The PDK used here is ASAP7 with modified .lib files: the timing, capacitance and power values were changed, while the .lef, .gds and wire RC files are unchanged. All results below are for the modified .lib, and differ from what the original PDK gives.

$ cat config.mk
export PLATFORM = asap7
export DESIGN_NAME = cpu_muldiv_unit
export DESIGN_NICKNAME = d
export VERILOG_FILES = /design/src/rtl/cpu_muldiv_unit.sv
export SDC_FILE = /design/constraint.sdc
export NUM_CORES = 1
export LEC_CHECK = 0
export ABC_CLOCK_PERIOD_IN_PS = 470
export BUFFER_PORTS_ARGS = -buffer_cell BUFx2_ASAP7_75t_R
export CORE_MARGIN = 1
export CORE_UTILIZATION = 48
export CORNER = TC
export DETAILED_ROUTE_END_ITERATION = 8
export PLACE_DENSITY = 0.69
export SETUP_SLACK_MARGIN = 20.0
export SKIP_CTS_REPAIR_TIMING = 1
export SYNTH_ARGS = -nofsm -noshare
export SYNTH_HDL_FRONTEND = slang
export SYNTH_SLANG_ARGS = --single-unit
export TC_NLDM_LIB_FILES = /design/modified/asap7sc7p5t_AO_RVT_TT_nldm_211120.lib /design/modified/asap7sc7p5t_INVBUF_RVT_TT_nldm_220122.lib /design/modified/asap7sc7p5t_OA_RVT_TT_nldm_211120.lib /design/modified/asap7sc7p5t_SIMPLE_RVT_TT_nldm_211120.lib /design/modified/asap7sc7p5t_SEQ_RVT_TT_nldm_220123.lib
$ cat constraint.sdc
# times in ps, capacitances in fF
create_clock -name clk -period 470 [get_ports clk]
set_input_delay 47 -clock clk [delete_from_list [all_inputs] [get_ports clk]]
set_output_delay 47 -clock clk [all_outputs]
set_load 2 [all_outputs]
$ cat src/rtl/cpu_muldiv_unit.sv
// rtl/cpu_muldiv_unit.sv - iterative RV32M-style multiply/divide unit with valid/ready handshakes
module cpu_muldiv_unit #(
    parameter  int XLEN  = 32,
    localparam int CNT_W = $clog2(XLEN) + 1
) (
    input  logic            clk,
    input  logic            rst_n,
    input  logic            in_valid,
    output logic            in_ready,
    input  logic [2:0]      in_op,
    input  logic [XLEN-1:0] in_a,
    input  logic [XLEN-1:0] in_b,
    input  logic            flush,
    output logic            out_valid,
    input  logic            out_ready,
    output logic [XLEN-1:0] out_result,
    output logic            out_div_zero
);

    typedef enum logic [1:0] {
        S_IDLE,
        S_CALC,
        S_FIX,
        S_DONE
    } state_t;

    localparam logic [CNT_W-1:0] LAST_CNT = CNT_W'(XLEN - 1);
    localparam logic [XLEN-1:0]  MIN_NEG  = {1'b1, {(XLEN-1){1'b0}}};

    state_t            state_q, state_d;
    logic [2:0]        op_q, op_d;
    logic [XLEN-1:0]   a_q, a_d;
    logic [XLEN-1:0]   b_q, b_d;
    logic [XLEN-1:0]   rem_q, rem_d;
    logic [XLEN-1:0]   quo_q, quo_d;
    logic [2*XLEN-1:0] prod_q, prod_d;
    logic              neg_q, neg_d;
    logic [CNT_W-1:0]  cnt_q, cnt_d;
    logic              out_valid_q, out_valid_d;
    logic [XLEN-1:0]   out_result_q, out_result_d;
    logic              out_div_zero_q, out_div_zero_d;

    logic              in_signed_a, in_signed_b;
    logic              sign_a, sign_b;
    logic [XLEN-1:0]   abs_a, abs_b;
    logic              in_div_zero, in_overflow;
    logic [XLEN:0]     sum_hi;
    logic [XLEN:0]     div_part, trial;
    logic [2*XLEN-1:0] prod_fix;
    logic [XLEN-1:0]   quo_fix, rem_fix;

    // Operand signedness: MUL's low word is sign-agnostic, so it is treated as unsigned.
    assign in_signed_a = (in_op == 3'b001) || (in_op == 3'b010) ||
                         (in_op == 3'b100) || (in_op == 3'b110);
    assign in_signed_b = (in_op == 3'b001) || (in_op == 3'b100) || (in_op == 3'b110);
    assign sign_a      = in_signed_a & in_a[XLEN-1];
    assign sign_b      = in_signed_b & in_b[XLEN-1];
    assign abs_a       = sign_a ? (~in_a + 1'b1) : in_a;
    assign abs_b       = sign_b ? (~in_b + 1'b1) : in_b;
    assign in_div_zero = in_op[2] && (in_b == '0);
    assign in_overflow = in_op[2] && !in_op[0] && (in_a == MIN_NEG) && (in_b == '1);

    // Right-shifting shift-add: carry of the upper half is kept in sum_hi's top bit.
    assign sum_hi   = {1'b0, prod_q[2*XLEN-1:XLEN]} + (a_q[0] ? {1'b0, b_q} : '0);
    assign div_part = {rem_q, a_q[XLEN-1]};
    assign trial    = div_part - {1'b0, b_q};

    assign prod_fix = neg_q ? (~prod_q + 1'b1) : prod_q;
    assign quo_fix  = neg_q ? (~quo_q + 1'b1) : quo_q;
    assign rem_fix  = neg_q ? (~rem_q + 1'b1) : rem_q;

    assign in_ready     = (state_q == S_IDLE) && !flush;
    assign out_valid    = out_valid_q;
    assign out_result   = out_result_q;
    assign out_div_zero = out_div_zero_q;

    always_comb begin
        state_d        = state_q;
        op_d           = op_q;
        a_d            = a_q;
        b_d            = b_q;
        rem_d          = rem_q;
        quo_d          = quo_q;
        prod_d         = prod_q;
        neg_d          = neg_q;
        cnt_d          = cnt_q;
        out_valid_d    = out_valid_q;
        out_result_d   = out_result_q;
        out_div_zero_d = out_div_zero_q;

        if (flush) begin
            state_d     = S_IDLE;
            out_valid_d = 1'b0;
        end else begin
            case (state_q)
                S_IDLE: begin
                    if (in_valid) begin
                        op_d   = in_op;
                        a_d    = abs_a;
                        b_d    = abs_b;
                        neg_d  = (in_op[2] && in_op[1]) ? sign_a : (sign_a ^ sign_b);
                        cnt_d  = '0;
                        prod_d = '0;
                        rem_d  = '0;
                        quo_d  = '0;
                        if (in_div_zero) begin
                            out_result_d   = in_op[1] ? in_a : '1;
                            out_div_zero_d = 1'b1;
                            out_valid_d    = 1'b1;
                            state_d        = S_DONE;
                        end else if (in_overflow) begin
                            out_result_d   = in_op[1] ? '0 : in_a;
                            out_div_zero_d = 1'b0;
                            out_valid_d    = 1'b1;
                            state_d        = S_DONE;
                        end else begin
                            state_d = S_CALC;
                        end
                    end
                end
                S_CALC: begin
                    cnt_d = cnt_q + 1'b1;
                    if (op_q[2]) begin
                        a_d   = {a_q[XLEN-2:0], 1'b0};
                        quo_d = {quo_q[XLEN-2:0], ~trial[XLEN]};
                        rem_d = trial[XLEN] ? div_part[XLEN-1:0] : trial[XLEN-1:0];
                    end else begin
                        a_d    = {1'b0, a_q[XLEN-1:1]};
                        prod_d = {sum_hi, prod_q[XLEN-1:1]};
                    end
                    if (cnt_q == LAST_CNT) begin
                        state_d = S_FIX;
                    end
                end
                S_FIX: begin
                    case (op_q)
                        3'b000:         out_result_d = prod_fix[XLEN-1:0];
                        3'b100, 3'b101: out_result_d = quo_fix;
                        3'b110, 3'b111: out_result_d = rem_fix;
                        default:        out_result_d = prod_fix[2*XLEN-1:XLEN];
                    endcase
                    out_div_zero_d = 1'b0;
                    out_valid_d    = 1'b1;
                    state_d        = S_DONE;
                end
                S_DONE: begin
                    if (out_ready) begin
                        out_valid_d = 1'b0;
                        state_d     = S_IDLE;
                    end
                end
                default: state_d = S_IDLE;
            endcase
        end
    end

    always_ff @(posedge clk or negedge rst_n) begin
        if (!rst_n) begin
            state_q        <= S_IDLE;
            op_q           <= '0;
            a_q            <= '0;
            b_q            <= '0;
            rem_q          <= '0;
            quo_q          <= '0;
            prod_q         <= '0;
            neg_q          <= 1'b0;
            cnt_q          <= '0;
            out_valid_q    <= 1'b0;
            out_result_q   <= '0;
            out_div_zero_q <= 1'b0;
        end else begin
            state_q        <= state_d;
            op_q           <= op_d;
            a_q            <= a_d;
            b_q            <= b_d;
            rem_q          <= rem_d;
            quo_q          <= quo_d;
            prod_q         <= prod_d;
            neg_q          <= neg_d;
            cnt_q          <= cnt_d;
            out_valid_q    <= out_valid_d;
            out_result_q   <= out_result_d;
            out_div_zero_q <= out_div_zero_d;
        end
    end

endmodule
$ cat asap7_excerpts/config.mk
# From asap7/config.mk (excerpt)
# A value set with ?= is a default, which the design's own settings replace.
export DONT_USE_CELLS          = *x1p*_ASAP7* *xp*_ASAP7*
export DONT_USE_CELLS          += SDF* ICG*
export IO_PLACER_H             ?= M4
export IO_PLACER_V             ?= M5
export MIN_ROUTING_LAYER       ?= M2
export MIN_CLK_ROUTING_LAYER   ?= M4
export MAX_ROUTING_LAYER       ?= M7
$ cat asap7_excerpts/tech.lef
# From asap7/lef/asap7_tech_1x_201209.lef (excerpt)
LAYER M1
  TYPE ROUTING ;
  DIRECTION VERTICAL ;
  PITCH 0.036 ;
  WIDTH 0.018 ;
END M1
LAYER M2
  TYPE ROUTING ;
  DIRECTION HORIZONTAL ;
  WIDTH 0.018 ;
  PITCH 0.045 0.036 ;
END M2
LAYER M3
  TYPE ROUTING ;
  DIRECTION VERTICAL ;
  PITCH 0.036 ;
  WIDTH 0.018 ;
END M3
LAYER M4
  TYPE ROUTING ;
  DIRECTION HORIZONTAL ;
  PITCH 0.048 ;
  WIDTH 0.024 ;
END M4
LAYER M5
  TYPE ROUTING ;
  DIRECTION VERTICAL ;
  PITCH 0.048 ;
  WIDTH 0.024 ;
END M5
LAYER M6
  TYPE ROUTING ;
  DIRECTION HORIZONTAL ;
  PITCH 0.064 ;
  WIDTH 0.032 ;
END M6
LAYER M7
  TYPE ROUTING ;
  DIRECTION VERTICAL ;
  PITCH 0.064 ;
  WIDTH 0.032 ;
  TYPE ROUTING ;
  DIRECTION VERTICAL ;
END M7
# From asap7/lef/asap7sc7p5t_28_R_1x_220121a.lef (excerpt)
SITE asap7sc7p5t
  CLASS CORE ;
  SIZE 0.054 BY 0.270 ;
END asap7sc7p5t
$ cat asap7_excerpts/setRC.tcl
# From asap7/setRC.tcl (excerpt)
# Resistance in kohm and capacitance in fF, per um of wire. Final timing uses extracted values instead.
set_layer_rc -layer M2 -resistance 4.62311E-02 -capacitance 1.84542E-01
set_layer_rc -layer M3 -resistance 3.63251E-02 -capacitance 1.53955E-01
set_layer_rc -layer M4 -resistance 2.03083E-02 -capacitance 1.89434E-01
set_layer_rc -layer M5 -resistance 1.93005E-02 -capacitance 1.71593E-01
set_layer_rc -layer M6 -resistance 1.18619E-02 -capacitance 1.76146E-01
set_layer_rc -layer M7 -resistance 1.25311E-02 -capacitance 1.47030E-01
set_wire_rc -signal -resistance 3.23151E-02 -capacitance 1.73323E-01
set_wire_rc -clock -resistance 5.13971E-02 -capacitance 1.44549E-01
$ cat asap7_excerpts/modified/cells.lib
/* modified .lib: these are not the original PDK's values */
/* An excerpt, not the whole library; the values are the modified ones that the flow read. It holds,
   for a selection of cell families, the type with the most instances after synthesis of the first
   run. It also covers part of the worst setup path after synthesis of the first run. Some of that
   path's arcs have their delay table, with only the index points near the path's slews and loads.
   Of an arc's conditions, only those that set its delay on the path are kept. Further tables are
   examples, with their first few index points only. All files have the units and conditions of the
   first. Everything else is left out. */
/* /design/modified/asap7sc7p5t_AO_RVT_TT_nldm_211120.lib (modified) */
library (asap7sc7p5t_AO_RVT_TT_nldm_211120) {
  delay_model : table_lookup;
  capacitive_load_unit (1,ff);
  leakage_power_unit : "1pW";
  time_unit : "1ps";
  voltage_unit : "1V";
  nom_voltage : 0.7;
  lu_table_template (delay_template_7x7_x1) {
    variable_1 : input_net_transition;
    variable_2 : total_output_net_capacitance;
  }
  power_lut_template (power_template_7x7_x1) {
    variable_1 : input_transition_time;
    variable_2 : total_output_net_capacitance;
  }
  cell (AO21x1_ASAP7_75t_R) {
    area : 0.08748;
    leakage_power () {
      value : 52.1732;
    }
    pin (Y) {
      direction : output;
      function : "(A1 * A2) + (B)";
      internal_power () {
        related_pin : "B";
        when : "(!A1 * !A2)";
        rise_power (power_template_7x7_x1) {
          index_1 ("5, 10, 20");
          index_2 ("0.72, 1.44");
          values ( \
            "0.0788362, 0.0819983", \
            "0.0755914, 0.0785749", \
            "0.0724121, 0.0749266" \
          );
        }
      }
    }
    pin (A1) {
      direction : input;
      capacitance : 0.394778;
    }
    pin (A2) {
      direction : input;
      capacitance : 0.404714;
    }
    pin (B) {
      direction : input;
      capacitance : 0.405223;
    }
  }
  cell (AOI21x1_ASAP7_75t_R) {
    area : 0.11664;
    pin (Y) {
      direction : output;
      function : "(!A1 * !B) + (!A2 * !B)";
      timing () {
        related_pin : "A1";
        timing_sense : negative_unate;
        timing_type : combinational;
        cell_rise (delay_template_7x7_x1) {
          index_1 ("10, 20, 40");
          index_2 ("0.72, 1.44, 2.88");
          values ( \
            "6.82167, 8.66487, 12.2341", \
            "8.17544, 10.2237, 13.7996", \
            "10.0859, 12.522, 16.7809" \
          );
        }
      }
    }
    pin (A1) {
      direction : input;
      capacitance : 0.789889;
    }
    pin (A2) {
      direction : input;
      capacitance : 0.683935;
    }
    pin (B) {
      direction : input;
      capacitance : 0.805403;
    }
  }
}
/* /design/modified/asap7sc7p5t_INVBUF_RVT_TT_nldm_220122.lib (modified) */
library (asap7sc7p5t_INVBUF_RVT_TT_nldm_211120) {
  lu_table_template (delay_template_7x7_x1) {
    variable_1 : input_net_transition;
    variable_2 : total_output_net_capacitance;
  }
  cell (BUFx2_ASAP7_75t_R) {
    area : 0.0729;
    leakage_power () {
      value : 102.319;
    }
    pin (Y) {
      direction : output;
      function : "A";
      timing () {
        related_pin : "A";
        timing_sense : positive_unate;
        timing_type : combinational;
        cell_fall (delay_template_7x7_x1) {
          index_1 ("5, 10, 20, 40");
          index_2 ("2.88, 5.76, 11.52");
          values ( \
            "20.8722, 25.9771, 35.3649", \
            "22.528, 27.6335, 37.0218", \
            "26.0145, 31.055, 40.5423", \
            "32.419, 37.5445, 46.9707" \
          );
        }
      }
    }
    pin (A) {
      direction : input;
      capacitance : 0.518251;
    }
  }
  cell (INVx1_ASAP7_75t_R) {
    area : 0.04374;
    leakage_power () {
      value : 36.8343;
    }
    pin (Y) {
      direction : output;
      function : "!A";
      timing () {
        related_pin : "A";
        timing_sense : negative_unate;
        timing_type : combinational;
        cell_rise (delay_template_7x7_x1) {
          index_1 ("5, 10");
          index_2 ("0.72, 1.44");
          values ( \
            "4.69686, 6.69205", \
            "5.91556, 7.89881" \
          );
        }
      }
    }
    pin (A) {
      direction : input;
      capacitance : 0.539337;
    }
  }
}
/* /design/modified/asap7sc7p5t_OA_RVT_TT_nldm_211120.lib (modified) */
library (asap7sc7p5t_OA_RVT_TT_nldm_211120) {
  lu_table_template (delay_template_7x7_x1) {
    variable_1 : input_net_transition;
    variable_2 : total_output_net_capacitance;
  }
  cell (OA211x2_ASAP7_75t_R) {
    area : 0.11664;
    pin (Y) {
      direction : output;
      function : "(A1 * B * C) + (A2 * B * C)";
      timing () {
        related_pin : "A1";
        timing_sense : positive_unate;
        timing_type : combinational;
        cell_fall (delay_template_7x7_x1) {
          index_1 ("10, 20, 40");
          index_2 ("1.44, 2.88");
          values ( \
            "25.9939, 29.1001", \
            "27.8446, 30.9672", \
            "31.769, 34.8511" \
          );
        }
      }
    }
    pin (A1) {
      direction : input;
      capacitance : 0.400235;
    }
    pin (A2) {
      direction : input;
      capacitance : 0.423865;
    }
    pin (B) {
      direction : input;
      capacitance : 0.322926;
    }
    pin (C) {
      direction : input;
      capacitance : 0.331652;
    }
  }
  cell (OA21x2_ASAP7_75t_R) {
    area : 0.10206;
    leakage_power () {
      value : 126.254;
    }
    pin (Y) {
      direction : output;
      function : "(A1 * B) + (A2 * B)";
    }
    pin (A1) {
      direction : input;
      capacitance : 0.454841;
    }
    pin (A2) {
      direction : input;
      capacitance : 0.479611;
    }
    pin (B) {
      direction : input;
      capacitance : 0.469576;
    }
  }
}
/* /design/modified/asap7sc7p5t_SIMPLE_RVT_TT_nldm_211120.lib (modified) */
library (asap7sc7p5t_SIMPLE_RVT_TT_nldm_211120) {
  lu_table_template (delay_template_7x7_x1) {
    variable_1 : input_net_transition;
    variable_2 : total_output_net_capacitance;
  }
  power_lut_template (power_template_7x7_x1) {
    variable_1 : input_transition_time;
    variable_2 : total_output_net_capacitance;
  }
  cell (AND2x2_ASAP7_75t_R) {
    area : 0.08748;
    leakage_power () {
      value : 70.3994;
    }
    pin (Y) {
      direction : output;
      function : "(A * B)";
      timing () {
        related_pin : "A";
        timing_sense : positive_unate;
        timing_type : combinational;
        cell_rise (delay_template_7x7_x1) {
          index_1 ("5, 10");
          index_2 ("1.44, 2.88");
          values ( \
            "10.007, 11.8523", \
            "10.6308, 12.4705" \
          );
        }
      }
    }
    pin (A) {
      direction : input;
      capacitance : 0.338328;
    }
    pin (B) {
      direction : input;
      capacitance : 0.368425;
    }
  }
  cell (FAx1_ASAP7_75t_R) {
    area : 0.20412;
    pin (CON) {
      direction : output;
      function : "(!A * !B) + (!A * !CI) + (!B * !CI)";
      timing () {
        related_pin : "CI";
        timing_sense : negative_unate;
        timing_type : combinational;
        when : "(A * !B)";
        cell_fall (delay_template_7x7_x1) {
          index_1 ("10, 20");
          index_2 ("1.44, 2.88, 5.76");
          values ( \
            "18.6631, 26.4716, 41.9554", \
            "21.5752, 29.4718, 44.8644" \
          );
        }
      }
    }
    pin (SN) {
      direction : output;
      function : "(A * B * !CI) + (A * !B * CI) + (!A * B * CI) + (!A * !B * !CI)";
    }
    pin (A) {
      direction : input;
      capacitance : 1.4433;
    }
    pin (B) {
      direction : input;
      capacitance : 1.5774;
    }
    pin (CI) {
      direction : input;
      capacitance : 1.18062;
    }
  }
  cell (MAJx2_ASAP7_75t_R) {
    area : 0.13122;
    leakage_power () {
      value : 116.018;
    }
    pin (Y) {
      direction : output;
      function : "(A * B) + (A * C) + (B * C)";
    }
    pin (A) {
      direction : input;
      capacitance : 0.472118;
    }
    pin (B) {
      direction : input;
      capacitance : 0.890891;
    }
    pin (C) {
      direction : input;
      capacitance : 0.757618;
    }
  }
  cell (NAND2x1_ASAP7_75t_R) {
    area : 0.08748;
    leakage_power () {
      value : 74.8131;
    }
    pin (Y) {
      direction : output;
      function : "(!A) + (!B)";
      timing () {
        related_pin : "A";
        timing_sense : negative_unate;
        timing_type : combinational;
        cell_rise (delay_template_7x7_x1) {
          index_1 ("5, 10, 20");
          index_2 ("0.72, 1.44");
          values ( \
            "6.53757, 8.40502", \
            "7.61827, 9.54702", \
            "9.92294, 11.8153" \
          );
        }
      }
    }
    pin (A) {
      direction : input;
      capacitance : 0.772343;
    }
    pin (B) {
      direction : input;
      capacitance : 0.772458;
    }
  }
  cell (NOR2x1_ASAP7_75t_R) {
    area : 0.08748;
    leakage_power () {
      value : 43.4933;
    }
    pin (Y) {
      direction : output;
      function : "(!A * !B)";
      timing () {
        related_pin : "B";
        timing_sense : negative_unate;
        timing_type : combinational;
        cell_fall (delay_template_7x7_x1) {
          index_1 ("5, 10, 20, 40");
          index_2 ("0.72, 1.44");
          values ( \
            "6.61934, 8.84117", \
            "8.06419, 10.2721", \
            "10.3971, 13.2023", \
            "13.5977, 17.4212" \
          );
        }
      }
    }
    pin (A) {
      direction : input;
      capacitance : 0.831129;
    }
    pin (B) {
      direction : input;
      capacitance : 0.844259;
    }
  }
  cell (OR3x1_ASAP7_75t_R) {
    area : 0.08748;
    leakage_power () {
      value : 64.2112;
    }
    pin (Y) {
      direction : output;
      function : "(A) + (B) + (C)";
    }
    pin (A) {
      direction : input;
      capacitance : 0.449547;
    }
    pin (B) {
      direction : input;
      capacitance : 0.420327;
    }
    pin (C) {
      direction : input;
      capacitance : 0.420544;
    }
  }
  cell (OR4x1_ASAP7_75t_R) {
    area : 0.10206;
    pin (Y) {
      direction : output;
      function : "(A) + (B) + (C) + (D)";
      timing () {
        related_pin : "A";
        timing_sense : positive_unate;
        timing_type : combinational;
        cell_fall (delay_template_7x7_x1) {
          index_1 ("10, 20, 40");
          index_2 ("1.44, 2.88");
          values ( \
            "31.4881, 37.1732", \
            "33.4998, 39.1624", \
            "38.405, 44.0233" \
          );
        }
      }
    }
    pin (A) {
      direction : input;
      capacitance : 0.453093;
    }
    pin (B) {
      direction : input;
      capacitance : 0.41941;
    }
    pin (C) {
      direction : input;
      capacitance : 0.416311;
    }
    pin (D) {
      direction : input;
      capacitance : 0.431096;
    }
  }
  cell (TIEHIx1_ASAP7_75t_R) {
    area : 0.04374;
    leakage_power () {
      value : 0.394575;
    }
    pin (H) {
      direction : output;
      function : "1";
    }
  }
  cell (XNOR2x2_ASAP7_75t_R) {
    area : 0.16038;
    leakage_power () {
      value : 122.999;
    }
    pin (Y) {
      direction : output;
      function : "(A * B) + (!A * !B)";
      internal_power () {
        related_pin : "B";
        when : "!A";
        rise_power (power_template_7x7_x1) {
          index_1 ("5, 10");
          index_2 ("1.44, 2.88, 5.76");
          values ( \
            "0.337887, 0.343295, 0.348609", \
            "0.335155, 0.340339, 0.345459" \
          );
        }
      }
    }
    pin (A) {
      direction : input;
      capacitance : 0.914296;
    }
    pin (B) {
      direction : input;
      capacitance : 0.883927;
    }
  }
  cell (XOR2x2_ASAP7_75t_R) {
    area : 0.16038;
    pin (Y) {
      direction : output;
      function : "(A * !B) + (!A * B)";
      timing () {
        related_pin : "A";
        timing_sense : positive_unate;
        timing_type : combinational;
        when : "!B";
        cell_fall (delay_template_7x7_x1) {
          index_1 ("5, 10");
          index_2 ("1.44, 2.88");
          values ( \
            "15.4438, 17.5845", \
            "16.2627, 18.4007" \
          );
        }
      }
    }
    pin (A) {
      direction : input;
      capacitance : 0.865587;
    }
    pin (B) {
      direction : input;
      capacitance : 0.913709;
    }
  }
}
/* /design/modified/asap7sc7p5t_SEQ_RVT_TT_nldm_220123.lib (modified) */
library (asap7sc7p5t_SEQ_RVT_TT_nldm_220123) {
  lu_table_template (delay_template_7x7) {
    variable_1 : input_net_transition;
    variable_2 : total_output_net_capacitance;
  }
  power_lut_template (passive_power_template_7x1) {
    variable_1 : input_transition_time;
  }
  cell (DFFASRHQNx1_ASAP7_75t_R) {
    area : 0.37908;
    leakage_power () {
      value : 213.531;
    }
    pin (QN) {
      direction : output;
      function : "IQN";
      timing () {
        related_pin : "CLK";
        timing_sense : non_unate;
        timing_type : rising_edge;
        cell_fall (delay_template_7x7) {
          index_1 ("5, 10");
          index_2 ("0.72, 1.44");
          values ( \
            "36.6214, 40.6931", \
            "37.8195, 41.9005" \
          );
        }
      }
    }
    pin (CLK) {
      direction : input;
      capacitance : 0.393464;
      internal_power () {
        when : "(!D * !RESETN * !SETN * !QN)";
        rise_power (passive_power_template_7x1) {
          index_1 ("5, 10");
          values ( \
            "0.242983, 0.240338" \
          );
        }
      }
    }
    pin (D) {
      direction : input;
      capacitance : 0.477427;
    }
    pin (RESETN) {
      direction : input;
      capacitance : 0.628821;
    }
    pin (SETN) {
      direction : input;
      capacitance : 0.917532;
    }
    ff (IQN,IQNN) {
      clear : "!SETN";
      clocked_on : "CLK";
      next_state : "!D";
      preset : "!RESETN";
    }
  }
}
# results with the modified .lib
Cells and area after synthesis of the first run, for the excerpt's cell types

Cells by type:

| library cell                  | number | area of all instances (um^2) |
|---|---|---|
| AO21x1                        | 288    | 25.194 |
| BUFx2                         | 239    | 17.423 |
| DFFASRHQNx1                   | 238    | 90.221 |
| XNOR2x2                       | 218    | 34.963 |
| INVx1                         | 158    | 6.911 |
| AND2x2                        | 148    | 12.947 |
| OA21x2                        | 124    | 12.655 |
| OR3x1                         | 91     | 7.961 |
| NOR2x1                        | 90     | 7.873 |
| NAND2x1                       | 89     | 7.786 |
| OA211x2                       | 80     | 9.331 |
| XOR2x2                        | 79     | 12.670 |
| MAJx2                         | 65     | 8.529 |
| AOI21x1                       | 47     | 5.482 |
| OR4x1                         | 36     | 3.674 |
| FAx1                          | 2      | 0.408 |
| TIEHIx1                       | 1      | 0.044 |
| types not in the excerpt (28) | 542    | 65.931 |
| total                         | 2,535  | 330.004 |

Cell delays on the worst setup path before layout of the first run

Ideal clock, no wire load.

Path kind: register to register
Launch clock arrival: 0.0 ps

Arcs:

| library cell | pins    | transitions | input transition (ps) | fanout | load capacitance (fF) | arc delay (ps) | output arrival (ps) |
|---|---|---|---|---|---|---|---|
| DFFASRHQNx1  | CLK->QN | rise->fall  | 0.0                   | 1      | 0.52                  | 34.3           | 34.3 |
| BUFx2        | A->Y    | fall->fall  | 13.6                  | 8      | 4.96                  | 27.4           | 61.7 |
| BUFx2        | A->Y    | fall->fall  | 20.4                  | 10     | 5.85                  | 31.3           | 93.1 |
| BUFx2        | A->Y    | fall->fall  | 23.3                  | 10     | 5.95                  | 32.4           | 125.5 |
| BUFx2        | A->Y    | fall->fall  | 23.7                  | 10     | 6.85                  | 34.0           | 159.6 |
| BUFx2        | A->Y    | fall->fall  | 26.6                  | 10     | 6.87                  | 35.0           | 194.6 |
| NOR2x1       | B->Y    | fall->rise  | 26.7                  | 1      | 1.18                  | 14.2           | 208.7 |
| FAx1         | CI->CON | rise->fall  | 17.3                  | 4      | 1.90                  | 23.3           | 232.0 |
| OR2x2        | B->Y    | fall->fall  | 34.5                  | 1      | 0.76                  | 25.8           | 257.8 |
| MAJx2        | C->Y    | fall->fall  | 8.2                   | 2      | 1.20                  | 25.6           | 283.5 |
| OA211x2      | A2->Y   | fall->fall  | 10.8                  | 2      | 0.86                  | 24.9           | 308.4 |
| OA211x2      | A1->Y   | fall->fall  | 10.7                  | 3      | 1.29                  | 25.8           | 334.1 |
| OR4x1        | A->Y    | fall->fall  | 11.9                  | 2      | 1.53                  | 32.2           | 366.4 |
| AOI21x1      | A1->Y   | fall->rise  | 17.1                  | 3      | 2.02                  | 11.2           | 377.6 |
| NOR2x1       | B->Y    | rise->fall  | 15.3                  | 2      | 1.32                  | 11.4           | 389.0 |
| OA21x2       | A1->Y   | fall->fall  | 14.0                  | 2      | 1.77                  | 21.3           | 410.3 |
| XOR2x2       | A->Y    | fall->fall  | 9.8                   | 1      | 0.91                  | 15.4           | 425.7 |
| OAI22x1      | B2->Y   | fall->rise  | 6.0                   | 1      | 0.48                  | 9.1            | 434.8 |

Data arrival time: 434.8 ps
Data required time: 451.7 ps
Slack: 16.9 ps

# results with the modified .lib
==> results of run 1 <==
==> worst min-delay path by stage <==
| stage | startpoint | slack (ps) | endpoint |
|---|---|---|---|
| 2_1_floorplan | rst_n | 32 | a_q[0]$_DFFE_PN0P_ |
| 3_5_place_dp | out_result[6]$_DFFE_PN0P_ | 37 | out_result[6]$_DFFE_PN0P_ |
| 6_report | in_b[14] | 1 | b_q[14]$_DFFE_PN0P_ |
| 4_1_cts | rst_n | -35 | prod_q[10]$_DFFE_PN0P_ |
| 3_3_place_gp | out_result[0]$_DFFE_PN0P_ | 37 | out_result[0]$_DFFE_PN0P_ |
| 5_1_grt | in_b[19] | 0.07 | b_q[19]$_DFFE_PN0P_ |
==> per-layer routing <==
metal	part of all wire (%)	vias to the layer above	track usage [%]	wire length [um]
M1	-	9038	-	-
M2	35	14700	30.3	3070
M3	49	2113	25.8	4280
M4	13	159	3.27	1090
M5	2.7	2	1.95	231
M6	0.035	0	0	3
M7	0	-	0	0
==> state kept, by name (all words and copies together), names as in the netlist, 3 cells and up <==
signal / flops
a_q: 32
b_q: 32
cnt_q: 6
op_q: 3
out_result: 32
prod_q: 64
quo_q: 32
rem_q: 32
==> report_power, final <==
part / switching, W / leakage [nW] / internal, W
registers: 0.000241 / 27.9 / 0.000585
logic: 0.000791 / 132 / 0.000773
clock network: 0.000214 / 7.38 / 0.000162
==> cells in the final DEF, fill, tap and decap left out, types with 9 or more instances in the layout <==
cell	n
BUFx2	131
AND5x1	26
AND3x1	88
OAI22x1	98
NAND3x1	17
AND2x2	148
OA211x2	80
OR3x1	91
MAJx2	65
AO22x1	9
INVx1	158
XNOR2x2	218
NAND2x1	89
TIEHIx1	238
AO221x1	44
AOI21x1	47
OR5x1	10
OA21x2	124
BUFx16f	14
AND4x1	58
AO32x1	49
OAI21x1	34
AO21x1	288
OR4x1	36
XOR2x2	79
NOR2x1	90
BUFx3	13
OR2x2	46
DFFASRHQNx1	238
==> worst max-delay path, cell delays in order, from the launching register on <==
cell and delay, ps:
DFFASRHQNx1 60, INVx1 15, FAx1 23, MAJx2 35, OA211x2 27, OA21x2 19
OR3x1 36, AOI211x1 12, XNOR2x2 15, BUFx3 42, NOR2x1 23, AO21x1 15
AO32x1 18
==> stage by stage <==
stage                     std cells  util [%]  instance area (um2)  hold WS [ps]
after floorplan                2772         -                  340          32.2
after global placement         2878      49.8                  338          36.7
after detailed placement       2878      49.8                  338          36.6
after CTS                      2906      50.8                  345         -34.5
after global routing           2929      51.0                  346        0.0712
final                          2929      51.0                  346          1.18
==> final cells by class <==
cell class / instances / share of cell area (%)
clock buffer: 23 / 1.75
tie: 238 / 3.01
clock inverter: 5 / 0.177
multi-input combinational: 1879 / 61.7
tap: 241 / 2.03
timing repair buffer: 147 / 3.30
sequential: 238 / 26.1
inverter: 158 / 2.00
==> cell families after synthesis <==
logic type	share of synthesized area [%]
adders and majority gates	2.71
buffers and inverters	7.94
and+or+nand+nor	19.9
AOI/OAI and AO/OA	27.6
xor gates and xnor gates	14.4
other	0.0133
DFF	27.3
==> flow_metrics.tcl, run 1 <==
set metrics [dict create \
    rr_endpoint "rem_q[1]$_DFFE_PN0P_" \
    syn_area_um2 330 \
    gp_congestion 0.598 \
    setup_viol 0 \
    wire_per_inst_um 2.96 \
    ir_drop_mv 3.59 \
    status "finished clean" \
    yosysTopAreaCell "DFFASRHQNx1" \
    clk_pin_slew_worst_paths_ps 14 \
    rsz0062_at_grt "no" \
    drtAntennaViolNets 0 \
    cp-end-kind "register" \
    dr_total_vias 26000 \
    synth_top_cells_by_count "AO21x1, BUFx2, DFFASRHQNx1, XNOR2x2, INVx1" \
    numCtsBuffers 16 \
    tightestPinTransition_ps 304 \
    num_rows 96 \
    grt_pass1_vias 22100 \
    setup_tns_ps 0 \
    clock-root-buffer "BUFx8" \
    synth_top_area_share_pct 27.3 \
    grt_pass1_wl_um 12800 \
    clock_latency_ps 85 \
    finalClockSkew_ps 8.54 \
    h-tree-depth 1 \
    wirelength_um 8680 \
    synth-seq-cells 238 \
    r2r_start "b_q[1]$_DFFE_PN0P_" \
    worstHoldPathCells 4 \
    synthArstFlopShare_pct 100 \
    worst_hold_path_type "in -> reg" \
    crit_path_end "rem_q[1]$_DFFE_PN0P_" \
    dieArea_um2 796 \
    grt-ovfl-total 0 \
    place_ws_ps 48.7 \
    slew_violations 0 \
    ys.flop_type "DFFASRHQNx1" \
    start_util_pct 48.6 \
    clock_sinks 238 \
    viasPerCell 8.89 \
    synth_cell_types 45 \
    cts_tree "done" \
    core_area_um2 679 \
    relSlewSlack_pct 4.85 \
    area_growth_pct 4.91 \
    yosysWarnings 1 \
    maxCapViolCount 0 \
    layout_setup_ws_ps 79.5 \
    rrSetupSlack_ps 79 \
    die_y_um 28.2 \
    drt_iter0_drc 744 \
    power_w 0.00277 \
    regArea_um2 90.2 \
    die_w_um 28.2 \
    worstSetupStartpoint "b_q[1]$_DFFE_PN0P_" \
    synth_cells 2535 \
    antennaDiodeCount 0 \
    worstPathMaxFanout 43 \
    clockBufferDepth 3 \
    arrival_ps 467 \
    dp_hpwl_um 6530 \
    finalCriticalPeriod_ps 391 \
    grt_usage_pct 12.6 \
    ioPinCount 107 \
    clock.fmax_mhz 2560 \
    synth_most_common_cell "AO21x1" \
    drive_gt1_share_pct 35.9 \
    hold_viol 0 \
    nFillCells 3524 \
    setup.worst_path.start_class "register" \
    synth_area_leaders "DFFASRHQNx1, XNOR2x2, AO21x1" \
    crit_type "reg -> reg" \
    port_buffers 106 \
    drtPass1Iterations 4 \
    grt_max_degree 108 \
    drc 0 \
    syn_area_per_cell_um2 0.130 \
    layout.nets 2752 \
    r2r_cells 12 \
    power.density_nw_per_um2 7990 \
    seq_area_frac_synth_pct 27.3 \
    p_leak_nw 168 \
    cp.required_ps 547 \
    multi_input_area_um2 214 \
    period_share_pct 83.1 \
]
No activity file was read; power rests on OpenSTA's default activity.
==> run 2: changes to the inputs <==
--- a/config.mk
+++ b/config.mk
@@ -5,13 +5,14 @@
 export SDC_FILE = /design/constraint.sdc
 export NUM_CORES = 1
 export LEC_CHECK = 0
-export ABC_CLOCK_PERIOD_IN_PS = 470
+export ABC_AREA = 1
+export ABC_CLOCK_PERIOD_IN_PS = 350
 export BUFFER_PORTS_ARGS = -buffer_cell BUFx2_ASAP7_75t_R
 export CORE_MARGIN = 1
 export CORE_UTILIZATION = 48
 export CORNER = TC
 export DETAILED_ROUTE_END_ITERATION = 8
-export PLACE_DENSITY = 0.69
+export PLACE_DENSITY = 0.71
 export SETUP_SLACK_MARGIN = 20.0
 export SKIP_CTS_REPAIR_TIMING = 1
 export SYNTH_ARGS = -nofsm -noshare
==> constraint.sdc (replaced) <==
# times in ps, capacitances in fF
create_clock -name clk -period 350 [get_ports clk]
set_input_delay 35 -clock clk [delete_from_list [all_inputs] [get_ports clk]]
set_output_delay 35 -clock clk [all_outputs]
set_load 2 [all_outputs]
# results with the modified .lib
==> run 2 against run 1 <==
Cell count rose by 34%. Critical path type unchanged. Global-route usage fell by 0.17 points. Utilization rose by 0.35 points. Flip-flop and latch count did not move. Clock skew fell by 0.79 ps. Sequential power rose by 28%. Synthesized area rose by 15%. Critical path depth fell by 3. First-iteration DRC count fell by 23%. Via count rose by 17%. Largest power group unchanged. Synthesized cell count rose by 34%. Non-clock buffer count rose by 108.
==> flow_metrics.tcl, run 2 <==
set metrics [dict create \
    ir_drop_mv 7.33 \
    setup.worst_path.start_class "register" \
    status "finished clean" \
    drc 0 \
    clock_sinks 238 \
    grt_pass1_wl_um 14300 \
    nFillCells 4395 \
    arrival_ps 364 \
    die_y_um 30.2 \
    viasPerCell 7.74 \
    wire_per_inst_um 2.48 \
    dr_total_vias 30400 \
    start_util_pct 48.2 \
    period_share_pct 85.2 \
    crit_path_end "out_result[20]$_DFFE_PN0P_" \
    wl_m3_um 4910 \
    wirelength_um 9720 \
    grt_pass1_vias 25400 \
    clockBufferDepth 3 \
    synth_cells 3387 \
    power_w 0.00471 \
    setup_tns_ps 0 \
    drt_iter0_drc 573 \
    die_w_um 30.2 \
    dpl_cell_area_um2 389 \
    m4_length_um 1130 \
    synthArstFlopShare_pct 100 \
    core_area_um2 790 \
    power.density_nw_per_um2 11600 \
    layout.nets 3724 \
    seqPwrFrac_pct 22.5 \
    fin_area_um2 406 \
    synth-seq-cells 238 \
    synth_cell_types 39 \
    finalClockSkew_ps 7.75 \
    pwr-share-comb_pct 66.6 \
    rsz0062_at_grt "no" \
    yosysTopAreaCell "DFFASRHQNx1" \
    grt_max_degree 106 \
    clk_pin_slew_worst_paths_ps 16 \
    fin_hold_ws_ps 1.11 \
    wl_m2_um 3550 \
    relSlewSlack_pct 25.0 \
    maxCapViolCount 0 \
    p_leak_nw 199 \
    r2r_cells 9 \
    crit_type "reg -> reg" \
    p_int_w 0.00230 \
    cp.required_ps 416 \
    synth_area_leaders "DFFASRHQNx1, AOI21x1, AND2x2" \
    finalCriticalPeriod_ps 298 \
    drive_gt1_share_pct 25.8 \
    hold_viol 0 \
    yosysWarnings 1 \
    seq_area_frac_synth_pct 23.7 \
    port_buffers 106 \
    setup_viol 0 \
    numCtsBuffers 16 \
    final_common_cell "INVx1" \
    synth_top_area_share_pct 23.7 \
    ioPinCount 107 \
    clock.fmax_mhz 3350 \
    cp-end-kind "register" \
    syn_area_per_cell_um2 0.112 \
    synth_top_cells_by_count "INVx1, AOI21x1, AND2x2, NAND2x1, AO21x1" \
    rrSetupSlack_ps 52 \
    rr_endpoint "out_result[20]$_DFFE_PN0P_" \
    h-tree-depth 1 \
    net-switching-power_w 0.00241 \
    gp_congestion 0.625 \
    area_growth_pct 6.52 \
    largest_reg_flops 64 \
    pwr-share-clk_pct 10.9 \
    dp_hpwl_um 7630 \
    grt-ovfl-total 0 \
    synth_most_common_cell "INVx1" \
    worst_hold_path_type "in -> reg" \
    grt_usage_pct 12.4 \
    dieArea_um2 910 \
    antennaDiodeCount 0 \
    syn_area_um2 381 \
    worstPathMaxFanout 105 \
    drtAntennaViolNets 0 \
    cts_tree "done" \
    tightestPinTransition_ps 240 \
    drtPass1Iterations 6 \
    worstSetupStartpoint "neg_q$_DFFE_PN0P_" \
    final_util_pct 51.4 \
    r2r_start "neg_q$_DFFE_PN0P_" \
    clock-root-buffer "BUFx8" \
    swShare_pct 51.2 \
    clock_latency_ps 84 \
    largest-register "prod_q" \
    ys.flop_type "DFFASRHQNx1" \
    final_cell_mix "INVx1, AOI21x1, AND2x2" \
    slew_violations 0 \
    num_rows 104 \
]
==> run 2: cell families after synthesis <==
kind of cell    after synthesis  synth area share, %
flops                       238                 23.7
fa+ha+maj                     3                0.142
simple gates               1150                 27.6
other cells                   1               0.0115
xor+xnor                    117                 4.93
compound gates             1087                 32.0
buf+inv                     791                 11.6
==> run 2: worst min path at each step <==
stage          slack [ps]                from  cells past startpoint                   to
5_1_grt              -0.4            in_a[16]                      5  a_q[16]$_DFFE_PN0P_
3_5_place_dp           37  a_q[5]$_DFFE_PN0P_                      1   a_q[5]$_DFFE_PN0P_
4_1_cts               -32             in_b[1]                      3   b_q[1]$_DFFE_PN0P_
6_report                1            in_a[23]                      5  a_q[23]$_DFFE_PN0P_
3_3_place_gp           36  a_q[9]$_DFFE_PN0P_                      1   a_q[9]$_DFFE_PN0P_
2_1_floorplan          20               rst_n                      0   a_q[0]$_DFFE_PN0P_
==> run 2: final cells by class <==
cell class	count	area [um2]	area share (%)
Tie cell	238	10.4	2.57
Sequential cell	238	90.2	22.2
Clock inverter	5	0.875	0.216
Clock buffer	23	6.15	1.52
Multi-Input combinational cell	2357	247	60.8
Tap cell	261	7.61	1.88
Timing Repair Buffer	255	19.5	4.80
Inverter	544	24.4	6.01
==> run 2: metrics by stage <==
step	setup slack, ps	instances
2_1_floorplan	125	3624
6_report	51.7	3921
5_1_grt	54.2	3921
4_1_cts	86.6	3794
3_5_place_dp	90.4	3766
3_3_place_gp	92.6	3766
==> run 2: metal layers <==
layer  vias up  track usage [%]  share of wire (%)
M3        1993             25.9                 50
M6           0                0                  0
M5           2             1.16                1.4
M4         143             2.71                 12
M1       11400                -                  -
M2       16900             30.4                 37
M7           -                0                  0
==> run 2: power by group through the flow <==
stage	Combinational (W)	Sequential [W]	Clock, W
after floorplan	0.00265	0.00100	0
after global placement	0.00304	0.00107	0
after detailed placement	0.00306	0.00107	0
after CTS	0.00307	0.00105	0.000517
after global routing	0.00328	0.00107	0.000540
final	0.00314	0.00106	0.000513
==> run 2: worst max-delay path: stages, from the launching register on <==
cell         delay [ps]
DFFASRHQNx1          45
BUFx6f               45
NOR2x1               36
AOI21x1              29
NAND2x1              10
XOR2x2               20
NAND2x1               6
NAND2x1               9
AOI21x1               6
AOI21x1               8
